==> config.mk <==
export PLATFORM = asap7
export DESIGN_NAME = serial_master_node_flat
export DESIGN_NICKNAME = d
export VERILOG_FILES = /design/src/rtl/serial_link_pkg.sv /design/src/rtl/serial_master_node_if.sv /design/src/rtl/serial_shift_rx.sv /design/src/rtl/serial_master_node.sv /design/src/flat_wrapper.sv
export SDC_FILE = /design/constraint.sdc
export NUM_CORES = 2
export LEC_CHECK = 0
export BUFFER_PORTS_ARGS = -buffer_cell BUFx2_ASAP7_75t_R
export CAP_MARGIN = 20
export CORE_MARGIN = 1.2
export CORE_UTILIZATION = 35
export CORNER = BC
export DETAILED_ROUTE_END_ITERATION = 8
export SYNTH_ARGS = -nofsm -noshare
export SYNTH_HDL_FRONTEND = slang
export SYNTH_SLANG_ARGS = --single-unit
==> constraint.sdc <==
# times in ps, capacitances in fF
create_clock -name in_clk -period 380 [get_ports in_clk]
set_clock_uncertainty 20 [all_clocks]
set_input_delay 19 -clock in_clk [delete_from_list [all_inputs] [get_ports in_clk]]
set_output_delay 19 -clock in_clk [all_outputs]
set_load 5 [all_outputs]
==> src/rtl/serial_link_pkg.sv <==
// Shared definitions for the serial subnode link: word-derived widths, FSM states, counter sizing.
// Optional feature macro used by this link: SERIAL_MASTER_TIMEOUT_EN.
package serial_link_pkg;

  localparam int unsigned WORD_W = 32;
  localparam int unsigned NB_DEF = 4;
  localparam int unsigned NK_DEF = 8;
  localparam int unsigned MW_DEF = WORD_W * NB_DEF;
  localparam int unsigned KW_DEF = WORD_W * NK_DEF;

  typedef enum logic [2:0] {
    IDLE      = 3'd0,
    SEND_MSG  = 3'd1,
    SEND_KEY  = 3'd2,
    WAIT_RESP = 3'd3,
    RECV      = 3'd4
  } state_e;

  // Bits needed to count from 0 up to and including max_val.
  function automatic int unsigned cnt_w(input int unsigned max_val);
    return (max_val < 2) ? 1 : $clog2(max_val + 1);
  endfunction

endpackage

==> src/rtl/serial_master_node_if.sv <==
// Controller/subnode-facing signal bundle of serial_master_node.
// timeout_err exists only when SERIAL_MASTER_TIMEOUT_EN is defined.
interface serial_master_node_if #(
  parameter int unsigned MW = serial_link_pkg::MW_DEF,
  parameter int unsigned KW = serial_link_pkg::KW_DEF
);

  logic          start;
  logic [MW-1:0] msg_in;
  logic [KW-1:0] key_in;
  logic          busy;
  logic          cs;
  logic          in_valid;
  logic          sdo;
  logic          sdi;
  logic          out_valid;
  logic [MW-1:0] result;
  logic          done;
`ifdef SERIAL_MASTER_TIMEOUT_EN
  logic          timeout_err;
`endif

  modport master (
    input  start, msg_in, key_in, sdi, out_valid,
    output busy, cs, in_valid, sdo, result, done
`ifdef SERIAL_MASTER_TIMEOUT_EN
    , output timeout_err
`endif
  );

  modport slave (
    output start, msg_in, key_in, sdi, out_valid,
    input  busy, cs, in_valid, sdo, result, done
`ifdef SERIAL_MASTER_TIMEOUT_EN
    , input timeout_err
`endif
  );

endinterface

==> src/rtl/serial_shift_rx.sv <==
// Serial-in parallel-out receiver: MSB-first frame of W bits, holds the last completed frame in data.
// Only W-1 bits need shifting; the final bit is merged directly into data on completion.
module serial_shift_rx import serial_link_pkg::*; #(
  parameter int unsigned W  = MW_DEF,
  parameter int unsigned CW = cnt_w(W)
) (
  input  logic          clk,
  input  logic          rst,
  input  logic          clr,
  input  logic          en,
  input  logic          din,
  output logic [W-1:0]  data,
  output logic [CW-1:0] count,
  output logic          full
);

  logic [W-2:0] sh_q;
  logic         last;

  assign last = (count == CW'(W - 1));

  // clr restarts a frame but keeps the last completed word visible.
  always_ff @(posedge clk) begin
    if (rst) begin
      sh_q  <= '0;
      count <= '0;
      full  <= 1'b0;
      data  <= '0;
    end else if (clr) begin
      sh_q  <= '0;
      count <= '0;
      full  <= 1'b0;
    end else if (en && !full) begin
      sh_q  <= {sh_q[W-3:0], din};
      count <= count + CW'(1);
      if (last) begin
        data <= {sh_q, din};
        full <= 1'b1;
      end
    end
  end

endmodule

==> src/rtl/serial_master_node.sv <==
// Master end of the serial subnode link: shifts msg then key out MSB-first, collects the MW-bit reply.
// Define SERIAL_MASTER_TIMEOUT_EN to bound the response wait and add timeout_err.
module serial_master_node import serial_link_pkg::*; #(
  parameter int unsigned NB = NB_DEF,
  parameter int unsigned NK = NK_DEF
`ifdef SERIAL_MASTER_TIMEOUT_EN
  , parameter int unsigned TIMEOUT_CYCLES = 1024
`endif
) (
  input logic                  in_clk,
  input logic                  rst,
  serial_master_node_if.master bus
);

  localparam int unsigned MW  = WORD_W * NB;
  localparam int unsigned KW  = WORD_W * NK;
  localparam int unsigned TW  = MW + KW;
  localparam int unsigned BCW = cnt_w(TW);
  localparam int unsigned RCW = cnt_w(MW);
`ifdef SERIAL_MASTER_TIMEOUT_EN
  localparam int unsigned TCW = cnt_w(TIMEOUT_CYCLES);
`endif

  state_e          state_q, state_d;
  logic [TW-1:0]   sr_q, sr_d;
  logic [BCW-1:0]  bit_cnt_q, bit_cnt_d;
  logic            cs_q, cs_d;
  logic            in_valid_q, in_valid_d;
  logic            busy_q, busy_d;
  logic            done_q, done_d;
  logic            rx_clr_c, rx_en_c;
  logic [MW-1:0]   rx_data;
  logic [RCW-1:0]  rx_count;
  logic            rx_full;
`ifdef SERIAL_MASTER_TIMEOUT_EN
  logic [TCW-1:0]  to_cnt_q, to_cnt_d;
  logic            timeout_err_q, timeout_err_d;
`endif

  serial_shift_rx #(.W(MW), .CW(RCW)) u_rx (
    .clk   (in_clk),
    .rst   (rst),
    .clr   (rx_clr_c),
    .en    (rx_en_c),
    .din   (bus.sdi),
    .data  (rx_data),
    .count (rx_count),
    .full  (rx_full)
  );

  // Shifting zeros in leaves sr empty after the last bit, so sdo idles low.
  assign bus.sdo      = sr_q[TW-1];
  assign bus.cs       = cs_q;
  assign bus.in_valid = in_valid_q;
  assign bus.busy     = busy_q;
  assign bus.done     = done_q;
  assign bus.result   = rx_data;
`ifdef SERIAL_MASTER_TIMEOUT_EN
  assign bus.timeout_err = timeout_err_q;
`endif

  // Next-state and next-output logic.
  always_comb begin
    state_d    = state_q;
    sr_d       = sr_q;
    bit_cnt_d  = bit_cnt_q;
    cs_d       = cs_q;
    in_valid_d = in_valid_q;
    busy_d     = busy_q;
    done_d     = 1'b0;
    rx_clr_c   = 1'b0;
    rx_en_c    = 1'b0;
`ifdef SERIAL_MASTER_TIMEOUT_EN
    to_cnt_d      = to_cnt_q;
    timeout_err_d = timeout_err_q;
`endif

    unique case (state_q)
      IDLE: begin
        cs_d       = 1'b1;
        in_valid_d = 1'b0;
        busy_d     = 1'b0;
        // A start coinciding with the done pulse is dropped.
        if (bus.start && !done_q) begin
          state_d    = SEND_MSG;
          sr_d       = {bus.msg_in, bus.key_in};
          bit_cnt_d  = '0;
          cs_d       = 1'b0;
          in_valid_d = 1'b1;
          busy_d     = 1'b1;
          rx_clr_c   = 1'b1;
`ifdef SERIAL_MASTER_TIMEOUT_EN
          to_cnt_d      = '0;
          timeout_err_d = 1'b0;
`endif
        end
      end

      SEND_MSG, SEND_KEY: begin
        sr_d      = {sr_q[TW-2:0], 1'b0};
        bit_cnt_d = bit_cnt_q + BCW'(1);
        if (bit_cnt_q == BCW'(TW - 1)) begin
          state_d    = WAIT_RESP;
          in_valid_d = 1'b0;
        end else if (bit_cnt_q == BCW'(MW - 1)) begin
          state_d = SEND_KEY;
        end
      end

      WAIT_RESP, RECV: begin
        if (bus.out_valid && !rx_full) begin
          rx_en_c = 1'b1;
          state_d = RECV;
`ifdef SERIAL_MASTER_TIMEOUT_EN
          to_cnt_d = '0;
`endif
          if (rx_count == RCW'(MW - 1)) begin
            state_d = IDLE;
            done_d  = 1'b1;
            cs_d    = 1'b1;
            busy_d  = 1'b0;
          end
        end
`ifdef SERIAL_MASTER_TIMEOUT_EN
        else if (to_cnt_q == TCW'(TIMEOUT_CYCLES - 1)) begin
          state_d       = IDLE;
          cs_d          = 1'b1;
          busy_d        = 1'b0;
          timeout_err_d = 1'b1;
          to_cnt_d      = '0;
        end else begin
          to_cnt_d = to_cnt_q + TCW'(1);
        end
`endif
      end

      default: begin
        state_d = IDLE;
      end
    endcase
  end

  always_ff @(posedge in_clk) begin
    if (rst) begin
      state_q    <= IDLE;
      sr_q       <= '0;
      bit_cnt_q  <= '0;
      cs_q       <= 1'b1;
      in_valid_q <= 1'b0;
      busy_q     <= 1'b0;
      done_q     <= 1'b0;
`ifdef SERIAL_MASTER_TIMEOUT_EN
      to_cnt_q      <= '0;
      timeout_err_q <= 1'b0;
`endif
    end else begin
      state_q    <= state_d;
      sr_q       <= sr_d;
      bit_cnt_q  <= bit_cnt_d;
      cs_q       <= cs_d;
      in_valid_q <= in_valid_d;
      busy_q     <= busy_d;
      done_q     <= done_d;
`ifdef SERIAL_MASTER_TIMEOUT_EN
      to_cnt_q      <= to_cnt_d;
      timeout_err_q <= timeout_err_d;
`endif
    end
  end

endmodule

==> src/flat_wrapper.sv <==
// flat-port wrapper written by rule: the top's interface ports become plain ports
module serial_master_node_flat import serial_link_pkg::*;
#(
  parameter int unsigned NB = NB_DEF,
  parameter int unsigned NK = NK_DEF

)
  (in_clk, rst, bus_start, bus_msg_in, bus_key_in, bus_sdi, bus_out_valid, bus_busy, bus_cs, bus_in_valid, bus_sdo, bus_result, bus_done);
  serial_master_node_if #(.MW((128)), .KW((256))) bus_i ();
  input logic in_clk;
  input logic rst;
  input wire logic [$bits(bus_i.start)-1:0] bus_start;
  input wire logic [$bits(bus_i.msg_in)-1:0] bus_msg_in;
  input wire logic [$bits(bus_i.key_in)-1:0] bus_key_in;
  input wire logic [$bits(bus_i.sdi)-1:0] bus_sdi;
  input wire logic [$bits(bus_i.out_valid)-1:0] bus_out_valid;
  output wire logic [$bits(bus_i.busy)-1:0] bus_busy;
  output wire logic [$bits(bus_i.cs)-1:0] bus_cs;
  output wire logic [$bits(bus_i.in_valid)-1:0] bus_in_valid;
  output wire logic [$bits(bus_i.sdo)-1:0] bus_sdo;
  output wire logic [$bits(bus_i.result)-1:0] bus_result;
  output wire logic [$bits(bus_i.done)-1:0] bus_done;
  assign bus_i.start = bus_start;
  assign bus_i.msg_in = bus_msg_in;
  assign bus_i.key_in = bus_key_in;
  assign bus_i.sdi = bus_sdi;
  assign bus_i.out_valid = bus_out_valid;
  assign bus_busy = bus_i.busy;
  assign bus_cs = bus_i.cs;
  assign bus_in_valid = bus_i.in_valid;
  assign bus_sdo = bus_i.sdo;
  assign bus_result = bus_i.result;
  assign bus_done = bus_i.done;
  serial_master_node #(.NB(NB), .NK(NK)) u_core (.in_clk(in_clk), .rst(rst), .bus(bus_i));
endmodule
==> impl_metrics.yaml <==
timing:
  setup_tns_ps: 0
  rsz0062_at_grt: "false"
  timing.hold.ws_ps: -53.2
  setup_viol: 0
  tightest_slew_ps: 275
  hold_viol_final: 99
  fmax_ghz: 2.77
  period_needed_ps: 362
  post-route-period-util_pct: 95.1
  drv_slew: 0
  slew_headroom_pct: 14.2
power:
  finalPower_mw: 6.85
  power.density_mw_per_mm2: 11900
  ir_drop_mv: 5.12
  p_leak_nw: 348
floorplanning:
  initial_utilization_pct: 35.5
  die_x_microns: 36.5
  core_region_area_sq_mm: 0.00115
  die_y_microns: 36.5
  rows: 125
  fp.dieArea_sq_mm: 0.00134
  ios: 522
detailed_routing:
  drt_first_pass_iters: 4
  wl_m3_microns: 5500
  drt-vias-per-instance: 6.77
  route.m4.wl_microns: 1120
  vias: 35600
  drc: 0
  first_iter_violations: 908
  wl_per_cell_microns: 2.16
  routed_wl_microns: 11300
  ant_nets: 0
  wl_m2_microns: 4210
synthesis:
  synthArstFlopShare_pct: 0
  yosysWarningCount: 1
  syn_area_sq_um: 408
  synth_cells: 2956
  synth_commonest_cells: "DFFHQNx1 (664), INVx1 (651), NOR2x1 (387), OA222x2 (383), OA211x2 (261)"
  netlist-cell-type-count: 34
  synth_fp_nets: 3345
  syn_area_per_cell_sq_um: 0.138
  synthDominantCellAreaShare_pct: 47.5
  ys_top_cells_by_area: "DFFHQNx1 (47%), OA222x2 (16%), NOR2x1 (8.3%)"
  seq_area_frac_synth_pct: 47.5
  synthMostInstantiatedCell: "DFFHQNx1"
  synth-main-ff-cell: "DFFHQNx1"
  ys_ff_latch: 664
  synth_largest_area_cell: "DFFHQNx1"
cells_and_area:
  area_growth_pct: 40.9
  final_util_pct: 50.0
  final_area_sq_um: 575
  antenna_cells: 0
  fin_nets: 5310
  drive_above_1_share_pct: 59.2
worst_setup_path:
  crit_path_end_kind: "register"
  required_ps: 425
  critical_path_class: "reg -> reg"
  arrival_ps: 407
  path_max_fanout: 100
  startpoint_type: "register"
clocking:
  cts-root-buf: "BUFx8"
  cts_tree: "built"
  insertion_delay_ps: 76
  clk_pin_slew_ps: 20
  h-tree-depth: 2
  numCtsBuffers: 37
  cts_resized: 0
  clock-sinks: 664
  clk_path_buf_depth: 3
place:
  placed_area_sq_um: 440
  numPortBuffers: 521
  place_congestion: 0.551
  post-dp-hpwl_microns: 6420
flow_run:
  drv_cap: 0
grt:
  grt_max_degree: 110
  gr-total-overflow: 0
  grt_pass1_wl_microns: 15500
  grtUsageTotal_pct: 8.77
  first_global_vias: 28900
status:
  status: "finished with violations"
  violations: "hold timing"
worst_hold_path:
  hold_path_class: "in -> reg"
==> power breakdown <==
group / leakage [nW] / total [mW] / internal [mW] / switching (mW)
clock network: 16.4 / 2.18 / 1.19 / 0.987
logic: 223 / 1.69 / 0.959 / 0.726
registers: 109 / 2.99 / 2.89 / 0.0974
==> metrics by stage <==
step	hold slack (ps)	worst slack, ps	cells
2_1_floorplan	10.1	155	2956
3_3_place_gp	19.3	81.7	3583
3_5_place_dp	19.5	80.3	3583
4_1_cts	-59.1	75.2	4383
5_1_grt	-55.3	17.6	5262
6_report	-53.2	18.5	5262
==> metal layers <==
| layer | part of all wire [%] | global-route usage [%] | up-vias |
|---|---|---|---|
| M1 | - | - | 14000 |
| M2 | 37 | 21.0 | 18900 |
| M3 | 48 | 16.4 | 2226 |
| M4 | 9.9 | 2.62 | 406 |
| M5 | 4.6 | 3.03 | 0 |
| M6 | 0 | 0 | 0 |
| M7 | 0 | 0 | - |
==> repair_timing <==
action                    in CTS  in global routing
setup buffers                  0                  0
hold buffers                 733                879
hold endpoints to repair     407                258
==> placed cells by master (no fill, tap or decap), types with 2 or more instances in the layout <==
master        synthesis  final
OAI21x1               5      5
OR3x1                13     12
XNOR2x2               5      5
BUFx24                0      6
BUFx3                40     37
AND2x2               11     11
OR2x2                 3      3
OR4x1                 4      4
OA222x2             383    383
OR5x1                 2      2
BUFx12                0      9
INVx3                 0      3
NOR3x1                4      4
NOR2x1              387    387
NAND2x1             259    259
CKINVDCx6p67          0      2
BUFx8                 0      6
BUFx2               202   2137
XOR2x2                2      2
AO21x1                9      8
BUFx16f               0     32
BUFx4f                6      4
AND2x4                2      2
OA211x2             261    261
INVx1               651    650
AOI211x1              2      2
BUFx6f                9     17
INVx8                 0      2
AND3x1                4      4
AOI221x1              2      2
NAND2x2               2      2
AND4x1                2      2
DFFHQNx1            664    664
AOI21x1              10     10
==> layout make-up <==
type	instances	area [sq um]
Multi-Input combinational cell	1377	164
Inverter	652	28.6
Clock inverter	8	1.33
Sequential cell	664	194
Tap cell	313	9.13
Timing Repair Buffer	2189	162
Fill cell	5166	575
Clock buffer	59	15.8
==> registers in the layout, indices dropped and copies added, names as in the netlist <==
register,count
u_core.state_q,3
u_core.u_rx.full,1
u_core.bus.cs,1
u_core.bus.in_valid,1
u_core.bus.busy,1
u_core.bit_cnt_q,9
u_core.u_rx.sh_q,127
u_core.u_rx.data,128
u_core.u_rx.count,8
u_core.sr_q,384
u_core.bus.done,1
==> critical path: stages (launching register included) <==
cell	delay (ps)
DFFHQNx1	67
INVx5	14
OR3x4	46
BUFx6f	27
OA222x2	48
BUFx2	15
NOR2x1	6
BUFx2	17
==> cell families (layout without fill, tap and decap cells) <==
group	count (synthesis)	count (layout)	synth area share [%]
AO/OA/AOI/OAI	676	676	24.8
XOR/XNOR	7	7	0.275
buffers and inverters	915	2908	12.4
flip-flops	664	664	47.5
AND/OR/NAND/NOR	694	694	15.1
==> final timing paths <==
kind                              from                   end  slack (ps)  cells after the start
setup reg to reg     u_core.state_q[2]      u_core.sr_q[328]          18                      7
hold reg to reg   u_core.u_rx.count[4]  u_core.u_rx.count[4]          19                      1
setup / recovery     u_core.state_q[2]      u_core.sr_q[328]          18                      7
hold / removal         bus_msg_in[126]      u_core.sr_q[382]         -53                      4
Power figures use the tool's default switching activity.
